**config.mk**
```make
export PLATFORM = ihp-sg13g2
export DESIGN_NAME = sprite_anim_render
export DESIGN_NICKNAME = d
export VERILOG_FILES = /design/src/rtl/sprite_anim_render.sv
export SDC_FILE = /design/constraint.sdc
export NUM_CORES = 1
export LEC_CHECK = 0
export ABC_AREA = 1
export BUFFER_PORTS_ARGS = -buffer_cell sg13g2_buf_2
export CAP_MARGIN = 25
export CORE_ASPECT_RATIO = 0.75
export CORE_UTILIZATION = 54
export CTS_BUF_LIST = sg13g2_buf_16
export CTS_CLUSTER_SIZE = 6
export DETAILED_ROUTE_END_ITERATION = 8
export PLACE_DENSITY = 0.95
export SLEW_MARGIN = 10
export SYNTH_ARGS = -nofsm -noshare
export SYNTH_HDL_FRONTEND = slang
export SYNTH_SLANG_ARGS = --single-unit
```
**constraint.sdc**
```tcl
create_clock -name vga_clk -period 3.8 [get_ports vga_clk]
set_clock_uncertainty 0.15 [all_clocks]
set_input_delay 0.57 -clock vga_clk [delete_from_list [all_inputs] [get_ports vga_clk]]
set_output_delay 0.57 -clock vga_clk [all_outputs]
set_load 0.005 [all_outputs]
```
**src/rtl/sprite_anim_render.sv**
```systemverilog
// Sprite renderer: 3-stage ROM/palette pixel pipeline plus a frame_tick-driven
// animation FSM that selects which ROM frame is addressed.
module sprite_anim_render #(
    parameter int SPR_W      = 64,
    parameter int SPR_H      = 96,
    parameter int FRAMES     = 4,
    parameter int IDX_W      = 3,
    parameter int HOLD_TICKS = 6,
    parameter int TRANSP_IDX = 0,
    localparam int AW = $clog2(SPR_W * SPR_H * FRAMES),
    localparam int FW = (FRAMES > 1) ? $clog2(FRAMES) : 1
) (
    input  logic             vga_clk,
    input  logic             reset_n,
    input  logic [9:0]       draw_x,
    input  logic [9:0]       draw_y,
    input  logic [9:0]       pos_x,
    input  logic [9:0]       pos_y,
    input  logic             flip,
    input  logic             blank,
    input  logic             frame_tick,
    input  logic             start,
    input  logic             loop,
    output logic [AW-1:0]    rom_addr,
    input  logic [IDX_W-1:0] rom_q,
    output logic [IDX_W-1:0] pal_idx,
    input  logic [3:0]       pal_r,
    input  logic [3:0]       pal_g,
    input  logic [3:0]       pal_b,
    output logic [3:0]       red,
    output logic [3:0]       green,
    output logic [3:0]       blue,
    output logic             opaque,
    output logic [FW-1:0]    frame,
    output logic             busy,
    output logic             done
);

    localparam int TW = (HOLD_TICKS > 1) ? $clog2(HOLD_TICKS) : 1;

    localparam logic [10:0]      W11        = 11'(SPR_W);
    localparam logic [10:0]      H11        = 11'(SPR_H);
    localparam logic [AW-1:0]    W_AW       = AW'(SPR_W);
    localparam logic [AW-1:0]    FRAME_SZ   = AW'(SPR_W * SPR_H);
    localparam logic [IDX_W-1:0] TRANSP     = IDX_W'(TRANSP_IDX);
    localparam logic [TW-1:0]    TICK_LAST  = TW'(HOLD_TICKS - 1);
    localparam logic [FW-1:0]    FRAME_LAST = FW'(FRAMES - 1);

    typedef enum logic [1:0] {
        IDLE,
        PLAY,
        DONE
    } state_t;

    state_t         state_q, state_d;
    logic [FW-1:0]  frame_q, frame_d;
    logic [TW-1:0]  tick_q, tick_d;
    logic           done_q, done_d;

    // ---------------- animation FSM ----------------
    always_ff @(posedge vga_clk or negedge reset_n) begin
        if (!reset_n) begin
            state_q <= IDLE;
            frame_q <= '0;
            tick_q  <= '0;
            done_q  <= 1'b0;
        end else begin
            state_q <= state_d;
            frame_q <= frame_d;
            tick_q  <= tick_d;
            done_q  <= done_d;
        end
    end

    always_comb begin
        state_d = state_q;
        frame_d = frame_q;
        tick_d  = tick_q;
        done_d  = 1'b0;
        if (start) begin
            state_d = PLAY;
            frame_d = '0;
            tick_d  = '0;
        end else begin
            case (state_q)
                IDLE: frame_d = '0;
                PLAY: begin
                    if (frame_tick) begin
                        if (tick_q == TICK_LAST) begin
                            tick_d = '0;
                            if (frame_q == FRAME_LAST) begin
                                if (loop) begin
                                    frame_d = '0;
                                end else begin
                                    state_d = DONE;
                                    done_d  = 1'b1;
                                end
                            end else begin
                                frame_d = frame_q + 1'b1;
                            end
                        end else begin
                            tick_d = tick_q + 1'b1;
                        end
                    end
                end
                DONE: frame_d = FRAME_LAST;
                default: state_d = IDLE;
            endcase
        end
    end

    assign frame = frame_q;
    assign busy  = (state_q == PLAY);
    assign done  = done_q;

    // ---------------- pixel pipeline ----------------
    logic [10:0]   lx, ly, cx;
    logic          hit;
    logic [AW-1:0] addr_d;
    logic          hit1, blank1, hit2, blank2;

    // Offsets are 11-bit two's complement; bit 10 set means left of / above the sprite.
    assign lx  = {1'b0, draw_x} - {1'b0, pos_x};
    assign ly  = {1'b0, draw_y} - {1'b0, pos_y};
    assign hit = !lx[10] && (lx < W11) && !ly[10] && (ly < H11);
    assign cx  = flip ? (W11 - 11'd1 - lx) : lx;

    always_comb begin
        addr_d = '0;
        if (hit) begin
            addr_d = AW'(frame_q) * FRAME_SZ + AW'(ly) * W_AW + AW'(cx);
        end
    end

    assign pal_idx = rom_q;

    always_ff @(posedge vga_clk or negedge reset_n) begin
        if (!reset_n) begin
            rom_addr <= '0;
            hit1     <= 1'b0;
            blank1   <= 1'b0;
            hit2     <= 1'b0;
            blank2   <= 1'b0;
            red      <= '0;
            green    <= '0;
            blue     <= '0;
            opaque   <= 1'b0;
        end else begin
            rom_addr <= addr_d;
            hit1     <= hit;
            blank1   <= blank;
            hit2     <= hit1;
            blank2   <= blank1;
            if (blank2 && hit2 && (rom_q != TRANSP)) begin
                red    <= pal_r;
                green  <= pal_g;
                blue   <= pal_b;
                opaque <= 1'b1;
            end else begin
                red    <= '0;
                green  <= '0;
                blue   <= '0;
                opaque <= 1'b0;
            end
        end
    end

endmodule

```
# Yosys cells after proc, flatten, opt, wreduce, memory -nomap -nowiden
# Index checks and enable logic that the tools add are counted.
[word_totals]
register_bits = 40
mem_count = 0
romBits = 0
inputBits = 62
out_inout_bits = 35
latchBits = 0
mem_bits_rw = 0
elab_cells = 77
[classes]
bitwise_logic = 0
order_cmp = 2
reduce_logical = 16
n_eq_ne = 10
add_sub_neg = 7
mul = 1
shift = 0
n_mux = 28
div = 0
[op_table]
columns = ["cell", "count"]
rows = [
  ["$lt A11 B7 Y1 const B", 2],
  ["$sub A10 B10 Y11", 2],
  ["$mux W2", 10],
  ["$add A15 B11 Y15", 1],
  ["$add A15 B15 Y15", 1],
  ["$mux W15", 1],
  ["$mux W3", 4],
  ["$mux W4", 3],
  ["$mux W11", 1],
  ["$sub A6 B11 Y11 const A", 1],
  ["$mux W1", 7],
  ["$ne A3 B2 Y1 const B", 2],
  ["$ne A3 B3 Y1 const B", 2],
  ["$pmux W2 S3", 1],
  ["$logic_and A1 B1 Y1", 5],
  ["$reduce_and A5 Y1", 1],
  ["$eq A2 B2 Y1 const B", 2],
  ["$mul A2 B2 Y4 const B", 1],
  ["$ne A4 B4 Y1 const B", 1],
  ["$pmux W2 S2", 1],
  ["$reduce_and A4 Y1", 1],
  ["$reduce_bool A2 Y1", 2],
  ["$reduce_bool A4 Y1", 1],
  ["$add A3 B1 Y3 const B", 1],
  ["other kinds (9)", 10],
]

# Depth between registers and ports, before layout
# Gate-level depths: netlist of run 1.
[depth]
word_depth = 6
depth_mapped = 30
ltp_nobuf = 30

# Worst setup path before layout of run 1
# Ideal clock, no wire load.
[synth_path]
path_type = "input to register"
start = "input pos_x[0]"
end = "register rom_addr[13]"
path_buffers = 0
setup_time_ns = 0.119
required_ns = 3.531
path_slack_ns = 1.321
arrival_time_ns = 2.210
cell_stages = 25
path_cell_list = "inv_4 > nor2_2 > o21ai_1 > nand2_1 > nand2_2 > nand2_2 > nand2_2 > nand2_2 > nand3_1 > nand3_1 > nand3_1 > nand2_2 > xnor2_1 > nand2_2 > nand2b_2 > nand3_1 > nand3_1 > nand2_1 > nand2_2 > nand2_2 > nand3_1 > nand2_2 > nand2b_2 > nand2_2 > nor2_2"
[synth_via]
elab_chain_cells = 6
word_cells_on_any_way = 10
cone_classes = "3 x add/sub; 1 x order compare; 2 x mux; 4 x reduce/logical"
[synth_rtl]
columns = ["element", "line", "rtl"]
rows = [
  ["start: declaration", "17", "input logic [9:0] pos_x,"],
  ["$sub A10 B10 Y11 *", "123", "assign lx = {1'b0, draw_x} - {1'b0, pos_x};"],
  ["parallel branches: the longest is 4 deep, another holds $add A15 B11 Y15", "-", ""],
  ["$mux W15 *", "130", "if (hit) begin"],
  ["via addr_d[13]", "119", "logic [AW-1:0] addr_d;"],
  ["end signal: assignment", "149", "rom_addr <= addr_d;"],
  ["end: declaration", "24", "output logic [AW-1:0] rom_addr,"],
]
# Mark *: on every way through the listed nets, which the timed path passes.
# A chain may end at the register's enable or synchronous reset.

# Worst setup path after layout of run 1
[layout_path]
start = "input pos_x[0]"
end = "register rom_addr[14]"
# The elaborated chain is that of the path after synthesis.

==> flow_summary.ini, run 1 <==
[run_status]
outcome = completed

[grt]
overall_fraction_of_global_route_tracks_in_use = 0.0748
grt_pass1_vias = 2253
grt_max_degree = 9
initial_antenna_violation_count = 0
globalRouteOverflowTotal = 0
wire_length_of_the_first_global_routing_pass_um = 13600

[clock_network]
post_cts_hold_buffer_count = 0
postCtsSetupRepairBufs = 0
clock_root_cell = sg13g2_buf_16
clkTransAtPathRegs_ns = 0.02
clock_tree.htree_level_count = 3
numClockSinks = 40
ctsLongestPathBuffers = 2
total_cts_buffers = 9
clkLatencyLatePin_ns = 0.16
tritoncts = built
cts.repair.resized = 0

[worst_hold_path]
min_to = hit2
min-delay-start = hit1
hold_path.class = flop to flop
holdPathStages = 0

[worst_setup_path]
timing.reg2reg.setup_slack_ns = 2.45
setup.worst_path.class = input port to flop
critPathArrivalTime_ns = 2.57
setup.worst_path.end_class = flop
reg2reg_from = frame[0]
setup.worst_path.start_class = input port
worst-endpoint-required_ns = 3.69
timing.critical_path.fanout_max = 5
worst_r2r_path_depth = 8
worstReg2RegEnd = frame[0]

[power]
irDropWorstVdd_uv = 2610
p_switching_w = 0.000316
combinationalPowerShare = 0.218
power.density_nw_per_um2 = 240
power.internal_w = 0.00108
static-leakage-power_nw = 176
power_switching_share = 0.226
power_frac_seq = 0.447
clockPowerShare = 0.335

[timing]
tightestPinTransition_ns = 0.238
fin_worst_hold_slack_ns = 0.0398
finalMaxSlewViolations = 0
setup_viol = 0
final.setup.tns_ns = 0
number_of_max_fanout_violations_in_the_final_report = 0
timing.final.crit_share = 0.707
max_freq_mhz = 372
timing_hold_violations_final = 0
slew-limit-headroom = 0.905
fin_ws_ns = 1.11
min_period_ns = 2.69
unrepaired_setup_endpoints_after_global_routing = false

[drt]
postRouteAntennaNets = 0
drt_pass1_iterations = 4
detail_route.wl_per_cell_um = 20.1
finalWirelength_um = 8490
post_drt_via_cell_ratio = 5.24
via_count = 2213
detailedRoute.firstIterationViolations = 83
post-route-drc-count = 0

[synthesis]
post_synthesis_instance_total = 314
synth_top_area_cell = sg13g2_dfrbpq_1
synth_top_cells_by_area = sg13g2_dfrbpq_1 43%, sg13g2_xnor2_1 10%, sg13g2_nand2_1 7.1%
warnings_synthesis = 1
synth.yosys.seq_area_share = 0.433
synth_top_area_frac = 0.433
synthFlopType = sg13g2_dfrbpq_1
synth.avg_cell_area_sq_um = 14.4
syn-num-nets = 376
synth-seq-cells = 40
synth_area_sq_um = 4530
synth.lib_cells_used.distinct = 28

[floorplanning]
dieHeight_um = 114
die_area_sq_um = 16100
fp.dieW_um = 141
floorplan.tapcells = 0
core_area_sq_um = 7950
boundary_pin_count = 97
floorplan.initialDensity = 0.570
rows = 20

[flow_run]
cap_violations = 0

[place]
port_buffers = 96
gpl.final_weighted_congestion = 0.554
dp_slack_ns = 0.947
hpwlAfterDp_um = 7300

[layout]
fill_cells = 381
diodes = 0
area_of_all_sequential_standard_cells_sq_um = 1960
nets = 486
post_route_cells_drive_above_1_share = 0.351
mostFrequentLayoutCell = sg13g2_buf_2
multi_input_comb_area_sq_um = 2310
mostFrequentLayoutCells = 96 x sg13g2_buf_2, 44 x sg13g2_nand2_1, 40 x sg13g2_dfrbpq_1, 34 x sg13g2_inv_1, 32 x sg13g2_xnor2_1
area_delta_synth_final_pct = 28.6
==> flip-flops by register name, indices dropped and copies added (netlist names), 2 cells and up <==
signal / cells
blue: 4
frame: 2
green: 4
red: 4
rom_addr: 15
state_q: 2
tick_q: 3
==> routing by layer <==
layer   vias up  routed length [um]  share of wire  track usage
Metal5        -                   0              0            0
Metal4        0                 197          0.023     0.000604
Metal2      942                4770           0.56        0.200
Metal1     1218                   -              -            -
Metal3       53                3520           0.41        0.111
==> cells by family (layout without fill, tap and decap cells) <==
family          Yosys count  in the layout  synth area share
compound gates           35             35            0.0765
xor+xnor                 36             36             0.115
buf+inv                  42            150            0.0561
flops                    40             40             0.433
mux                       1              1           0.00401
simple gates            160            160             0.315
==> cell usage after synthesis, types with 11 or more instances <==
master	instances
sg13g2_a21oi_1	17
sg13g2_dfrbpq_1	40
sg13g2_inv_1	34
sg13g2_nand2_1	44
sg13g2_nand2_2	20
sg13g2_nand2b_1	13
sg13g2_nand3_1	12
sg13g2_nor2_1	22
sg13g2_nor2_2	13
sg13g2_nor2b_1	24
sg13g2_o21ai_1	11
sg13g2_xnor2_1	32
==> worst max path at each step <==
stage | start | endpoint | slack, ns | depth (start not counted)
finish | pos_x[0] | rom_addr[14] | 1.11 | 26
global route | pos_x[0] | rom_addr[13] | 0.90 | 27
CTS | pos_x[0] | rom_addr[14] | 1.12 | 26
detailed placement | pos_x[0] | rom_addr[14] | 0.95 | 26
global placement | pos_x[0] | rom_addr[13] | 1.08 | 26
floorplan | pos_x[0] | rom_addr[13] | 1.32 | 25
==> per-stage QoR <==
stage / power [W] / std cells / util / area [sq um]
floorplan: 0.000849 / 314 / - / 4530
global placement: 0.000915 / 413 / 0.681 / 5410
detailed placement: 0.000934 / 413 / 0.681 / 5410
CTS: 0.00140 / 422 / 0.732 / 5820
global route: 0.00146 / 422 / 0.732 / 5820
finish: 0.00140 / 422 / 0.732 / 5820
==> worst max-delay path: stages <==
cell and delay [ns]:
sg13g2_buf_2 0.07, sg13g2_inv_4 0.02, sg13g2_nor2_2 0.04, sg13g2_o21ai_1 0.16
sg13g2_nand2_1 0.09, sg13g2_nand2_2 0.05, sg13g2_nand2_2 0.05, sg13g2_nand2_2 0.05
sg13g2_nand2_2 0.05, sg13g2_nand3_1 0.06, sg13g2_nand3_1 0.20, sg13g2_nand3_1 0.09
sg13g2_nand2_2 0.09, sg13g2_xnor2_1 0.17, sg13g2_nand2_2 0.08, sg13g2_nand2b_2 0.13
sg13g2_nand2_1 0.06, sg13g2_nand2b_2 0.05, sg13g2_a21o_1 0.13, sg13g2_nand2_2 0.05
sg13g2_nand2_2 0.05, sg13g2_nand2_2 0.05, sg13g2_nand2_2 0.06, sg13g2_nand2_2 0.04
sg13g2_nand2_2 0.04, sg13g2_a21oi_2 0.05
==> layout make-up <==
type,count,area share
clock buffers,9,0.0701
inverters,37,0.0362
multi-input cells,232,0.397
flip-flops and latches,40,0.337
repair buffers,104,0.160
==> power by group through the flow <==
stage                     Combinational, W  Clock, W  Sequential [W]
after floorplan                   0.000223         0        0.000626
after global placement            0.000288         0        0.000627
after detailed placement          0.000304         0        0.000630
after CTS                         0.000306  0.000474        0.000625
after global routing              0.000340  0.000491        0.000629
final                             0.000305  0.000469        0.000626
No activity file was read; power rests on OpenSTA's default activity.
==> inputs of run 2 (changes only) <==
--- a/config.mk
+++ b/config.mk
@@ -9,11 +9,11 @@
 export BUFFER_PORTS_ARGS = -buffer_cell sg13g2_buf_2
 export CAP_MARGIN = 25
 export CORE_ASPECT_RATIO = 0.75
-export CORE_UTILIZATION = 54
+export CORE_UTILIZATION = 52
 export CTS_BUF_LIST = sg13g2_buf_16
 export CTS_CLUSTER_SIZE = 6
 export DETAILED_ROUTE_END_ITERATION = 8
-export PLACE_DENSITY = 0.95
+export PLACE_DENSITY = 0.93
 export SLEW_MARGIN = 10
 export SYNTH_ARGS = -nofsm -noshare
 export SYNTH_HDL_FRONTEND = slang
==> constraint.sdc (replaced) <==
create_clock -name vga_clk -period 2.72 [get_ports vga_clk]
set_clock_uncertainty 0.15 [all_clocks]
set_input_delay 0.408 -clock vga_clk [delete_from_list [all_inputs] [get_ports vga_clk]]
set_output_delay 0.408 -clock vga_clk [all_outputs]
set_load 0.005 [all_outputs]
==> flow_summary.ini, run 2 (same netlist as run 1, synthesis figures left out) <==
[clock_network]
clkLatencyLatePin_ns = 0.16
clkTransAtPathRegs_ns = 0.02
tritoncts = built
numClockSinks = 40
cts.repair.resized = 0
postCtsSetupRepairBufs = 0
clock_tree.htree_level_count = 3
ctsLongestPathBuffers = 2
post_cts_hold_buffer_count = 0
clock_root_cell = sg13g2_buf_16
total_cts_buffers = 9

[worst_hold_path]
min_to = hit2
holdPathStages = 0
hold_path.class = flop to flop
min-delay-start = hit1

[timing]
final.setup.tns_ns = 0
finalMaxSlewViolations = 0
max_freq_mhz = 403
min_period_ns = 2.48
timing_hold_violations_final = 0
fin_worst_hold_slack_ns = 0.0418
slew-limit-headroom = 0.906
number_of_max_fanout_violations_in_the_final_report = 0
setup_viol = 0
tightestPinTransition_ns = 0.236
timing.final.crit_share = 0.913

[drt]
post-route-drc-count = 0
via_count = 2168
finalWirelength_um = 8500
detailedRoute.firstIterationViolations = 88
detail_route.wl_per_cell_um = 20.0
post_drt_via_cell_ratio = 5.10
postRouteAntennaNets = 0
drt_pass1_iterations = 4

[power]
power_switching_share = 0.226
clockPowerShare = 0.335
power_frac_seq = 0.446
static-leakage-power_nw = 207
power.density_nw_per_um2 = 335
power.internal_w = 0.00152
combinationalPowerShare = 0.219
irDropWorstVdd_uv = 3040
p_switching_w = 0.000442
report.power.total_w = 0.00196

[worst_setup_path]
critPathArrivalTime_ns = 2.37
reg2reg_from = frame[0]
worst-endpoint-required_ns = 2.61
setup.worst_path.start_class = input port
timing.reg2reg.setup_slack_ns = 1.38
timing.critical_path.fanout_max = 4
worstReg2RegEnd = frame[1]
critical_path.most_common_cell = sg13g2_nand2_2
worst_r2r_path_depth = 9
setup.worst_path.class = input port to flop
crit_slowest_cell = sg13g2_o21ai_1
setup.worst_path.end_class = flop
cpPeakStageDelay_ns = 0.14

[grt]
wire_length_of_the_first_global_routing_pass_um = 13100
globalRouteOverflowTotal = 0
grt_max_degree = 9
grt_pass1_vias = 2185
initial_antenna_violation_count = 0
overall_fraction_of_global_route_tracks_in_use = 0.0688

[layout]
nets = 489
fill_cells = 418
regMostFlops = rom_addr
largest_reg_flops = 15
area_delta_synth_final_pct = 29.1
mostFrequentLayoutCells = 97 x sg13g2_buf_2, 44 x sg13g2_nand2_1, 40 x sg13g2_dfrbpq_1, 34 x sg13g2_inv_1, 32 x sg13g2_xnor2_1
post_route_cells_drive_above_1_share = 0.351
mostFrequentLayoutCell = sg13g2_buf_2
diodes = 0

[place]
hpwlAfterDp_um = 7100
port_buffers = 96
gpl.final_weighted_congestion = 0.510

[floorplanning]
die_area_sq_um = 16500
floorplan.initialDensity = 0.533
dieHeight_um = 116
fp.dieW_um = 143
floorplan.tapcells = 0
boundary_pin_count = 97
rows = 21
core_area_sq_um = 8500

[flow_run]
cap_violations = 0

[run_status]
outcome = completed
run 2: stage by stage:
step                      instances  area [sq um]   util  setup WS, ns
final                           425          5840  0.688         0.236
after detailed placement        412          5410  0.636        0.0565
after floorplan                 314          4530      -         0.403
after CTS                       421          5820  0.684         0.213
after global routing            425          5840  0.688      -0.00511
after global placement          412          5410  0.636        0.0614
run 2: worst max-delay path, delay by kind of cell:
kind                   cells  cell delay, ns
AO/OA/AOI/OAI              1            0.14
AND/OR/NAND/NOR           24            1.54
buffers and inverters      4            0.28
run 2: layout make-up:
cell class                 count  area [sq um]  area share
clock buffer                   9           408      0.0699
sequential                    40          1960       0.335
inverter                      37           210      0.0360
timing repair buffer         107           953       0.163
multi-input combinational    232          2310       0.396
run 2: power by group through the flow:
stage	clock network (W)	registers, W	logic, W
2_1_floorplan	0	0.000874	0.000312
3_3_place_gp	0	0.000877	0.000402
3_5_place_dp	0	0.000879	0.000419
4_1_cts	0.000666	0.000873	0.000423
5_1_grt	0.000688	0.000877	0.000475
6_report	0.000656	0.000874	0.000429
run 2: worst max-delay path by stage:
| stage | startpoint | slack (ns) | to |
|---|---|---|---|
| 3_5_place_dp | pos_y[0] | 0.06 | rom_addr[2] |
| 6_report | pos_x[0] | 0.24 | rom_addr[13] |
| 4_1_cts | pos_x[0] | 0.21 | rom_addr[13] |
| 5_1_grt | pos_x[0] | -0.005 | rom_addr[13] |
| 2_1_floorplan | pos_x[0] | 0.40 | rom_addr[13] |
| 3_3_place_gp | pos_y[0] | 0.06 | rom_addr[1] |
run 2: layer usage:
metal   up-vias  GRT usage  wire (um)
Metal4        0          0         30
Metal2      920      0.180       4970
Metal5        -          0          0
Metal1     1231          -          -
Metal3       17      0.103       3500
==> inputs of run 3 (changes only) <==
--- a/config.mk
+++ b/config.mk
@@ -5,11 +5,10 @@
 export SDC_FILE = /design/constraint.sdc
 export NUM_CORES = 1
 export LEC_CHECK = 0
-export ABC_AREA = 1
 export BUFFER_PORTS_ARGS = -buffer_cell sg13g2_buf_2
 export CAP_MARGIN = 25
 export CORE_ASPECT_RATIO = 0.75
-export CORE_UTILIZATION = 52
+export CORE_UTILIZATION = 54
 export CTS_BUF_LIST = sg13g2_buf_16
 export CTS_CLUSTER_SIZE = 6
 export DETAILED_ROUTE_END_ITERATION = 8
==> flow_summary.ini, run 3 <==
[timing]
min_period_ns = 2.86
setup_viol = 6
unrepaired_setup_endpoints_after_global_routing = true
fin_worst_hold_slack_ns = 0.0408
timing_hold_violations_final = 0
fin_ws_ns = -0.144
number_of_max_fanout_violations_in_the_final_report = 0
finalMaxSlewViolations = 0
timing.final.crit_share = 1.05
max_freq_mhz = 349
final.setup.tns_ns = -0.441
tightestPinTransition_ns = 0.391
slew-limit-headroom = 0.844

[clock_network]
ctsLongestPathBuffers = 2
clkTransAtPathRegs_ns = 0.02
total_cts_buffers = 9
clock_root_cell = sg13g2_buf_16
tritoncts = built
clkLatencyLatePin_ns = 0.16
numClockSinks = 40
clock_tree.htree_level_count = 3

[flow_run]
cap_violations = 0

[layout]
post_route_cells_drive_above_1_share = 0.247
diodes = 0
nets = 660
regMostFlops = rom_addr
area_delta_synth_final_pct = 34.3
fill_cells = 437
multi_input_comb_area_sq_um = 3490
mostFrequentLayoutCells = 105 x sg13g2_buf_2, 85 x sg13g2_buf_1, 40 x sg13g2_dfrbpq_1, 36 x sg13g2_nand2_1, 33 x sg13g2_xnor2_1
largest_reg_flops = 15
mostFrequentLayoutCell = sg13g2_buf_2
area_of_all_sequential_standard_cells_sq_um = 1960

[grt]
grt_max_degree = 9
wire_length_of_the_first_global_routing_pass_um = 22200
overall_fraction_of_global_route_tracks_in_use = 0.0992
globalRouteOverflowTotal = 0
grt_pass1_vias = 3418
initial_antenna_violation_count = 0

[worst_setup_path]
critPathArrivalTime_ns = 2.75
worst-endpoint-required_ns = 2.60
cp-endpoint = rom_addr[12]
timing.reg2reg.setup_slack_ns = 1.43
worstReg2RegEnd = state_q[1]
setup.worst_path.end_class = flop
worst_r2r_path_depth = 6
timing.critical_path.fanout_max = 4
setup.worst_path.class = input port to flop
setup.worst_path.start_class = input port
reg2reg_from = tick_q[1]
startpoint = pos_x[0]

[power]
static-leakage-power_nw = 226
clockPowerShare = 0.344
power_switching_share = 0.220
power.density_nw_per_um2 = 250
p_switching_w = 0.000420
irDropWorstVdd_uv = 3560
power.internal_w = 0.00149
power_frac_seq = 0.421
combinationalPowerShare = 0.235

[worst_hold_path]
holdPathStages = 0
hold_path.class = flop to flop

[run_status]
violations = setup timing
outcome = finished with violations

[synthesis]
syn-num-nets = 482
synth_top_area_cell = sg13g2_dfrbpq_1
warnings_synthesis = 1
synth_top_cells_by_area = sg13g2_dfrbpq_1 34%, sg13g2_xnor2_1 8.4%, sg13g2_nand2_1 4.7%
post_synthesis_instance_total = 420
synth_area_sq_um = 5690
synth.lib_cells_used.distinct = 37
synthFlopType = sg13g2_dfrbpq_1
synth.avg_cell_area_sq_um = 13.5
synth-seq-cells = 40
synth.yosys.seq_area_share = 0.344
synth_top_area_frac = 0.344
yosys-top-cells-count = 40 x sg13g2_dfrbpq_1, 37 x sg13g2_nand2_1, 36 x sg13g2_nor2_1, 33 x sg13g2_xnor2_1, 25 x sg13g2_inv_1
synth_most_common_cell = sg13g2_dfrbpq_1

[drt]
postRouteAntennaNets = 0
drt_pass1_iterations = 5
detail_route.wl_per_cell_um = 24.6
detailedRoute.firstIterationViolations = 330
finalWirelength_um = 14700
post-route-drc-count = 0
via_count = 3686
post_drt_via_cell_ratio = 6.18

[floorplanning]
dieHeight_um = 124
core_area_sq_um = 10300
rows = 23
die_area_sq_um = 19000
boundary_pin_count = 97
floorplan.tapcells = 0
floorplan.initialDensity = 0.554
fp.dieW_um = 154

[place]
port_buffers = 96
hpwlAfterDp_um = 10400
gpl.final_weighted_congestion = 0.536
==> run 3: layout make-up <==
cell class,count,area share
Multi-Input combinational cell,328,0.456
Clock buffer,9,0.0534
Timing Repair Buffer,193,0.215
Inverter,26,0.0188
Sequential cell,40,0.256
==> run 3: power groups by stage <==
stage | combinational [W] | sequential [W] | clock [W]
after floorplan | 0.000234 | 0.000809 | 0
after global placement | 0.000338 | 0.000808 | 0
after detailed placement | 0.000357 | 0.000808 | 0
after CTS | 0.000389 | 0.000803 | 0.000660
after global routing | 0.000492 | 0.000803 | 0.000681
final | 0.000448 | 0.000803 | 0.000656
==> run 3: timing repair <==
action | 4_1_cts | 5_1_grt
hold buffers | 0 | 0
setup buffers | 17 | 33
pin swaps | 12 | 27
setup endpoints to repair | 3 | 15
resized for setup | 6 | 21
==> run 3: critical path: stages <==
cell,delay [ns]
sg13g2_buf_16,0.06
sg13g2_nor2b_2,0.08
sg13g2_o21ai_1,0.14
sg13g2_buf_2,0.12
sg13g2_a221oi_1,0.10
sg13g2_nor4_2,0.22
sg13g2_buf_1,0.13
sg13g2_nor4_2,0.06
sg13g2_nor4_2,0.17
sg13g2_nand3_1,0.18
sg13g2_a21o_1,0.18
sg13g2_nand4_1,0.06
sg13g2_buf_4,0.11
sg13g2_a22oi_1,0.09
sg13g2_o21ai_1,0.20
sg13g2_buf_1,0.12
sg13g2_a21o_1,0.12
sg13g2_nand3_1,0.12
sg13g2_a21oi_2,0.08
==> run 3: cell families after synthesis <==
| family | count (synthesis) | synth area share |
|---|---|---|
| simple gates | 224 | 0.361 |
| flops | 40 | 0.344 |
| compound gates | 61 | 0.114 |
| xor+xnor | 40 | 0.102 |
| buf+inv | 52 | 0.0689 |
| mux | 3 | 0.00989 |
==> run 3: worst min path at each step <==
stage / start / endpoint / slack, ns
floorplan: blank1 / blank2 / 0.03
global placement: hit1 / hit2 / 0.04
detailed placement: blank1 / blank2 / 0.03
CTS: blank1 / blank2 / 0.04
global route: hit1 / hit2 / 0.04
finish: hit1 / hit2 / 0.04
==> run 3: routing by layer <==
layer   up-vias  routed length, um  track usage
Metal1     1816                  -            -
Metal5        -                 12            0
Metal4        2                982      0.00433
Metal2     1670               7880        0.272
Metal3      198               5780        0.138
==> run 3: metrics by stage <==
step | instance area, sq um | utilization | std cells | setup WS (ns) | power, W
final | 7640 | 0.744 | 596 | -0.144 | 0.00191
after global routing | 7640 | 0.744 | 596 | -0.296 | 0.00198
after CTS | 7300 | 0.711 | 569 | -0.00433 | 0.00185
after detailed placement | 6710 | 0.654 | 543 | -0.243 | 0.00117
after global placement | 6710 | 0.654 | 543 | -0.0451 | 0.00115
after floorplan | 5690 | - | 420 | 0.141 | 0.00104
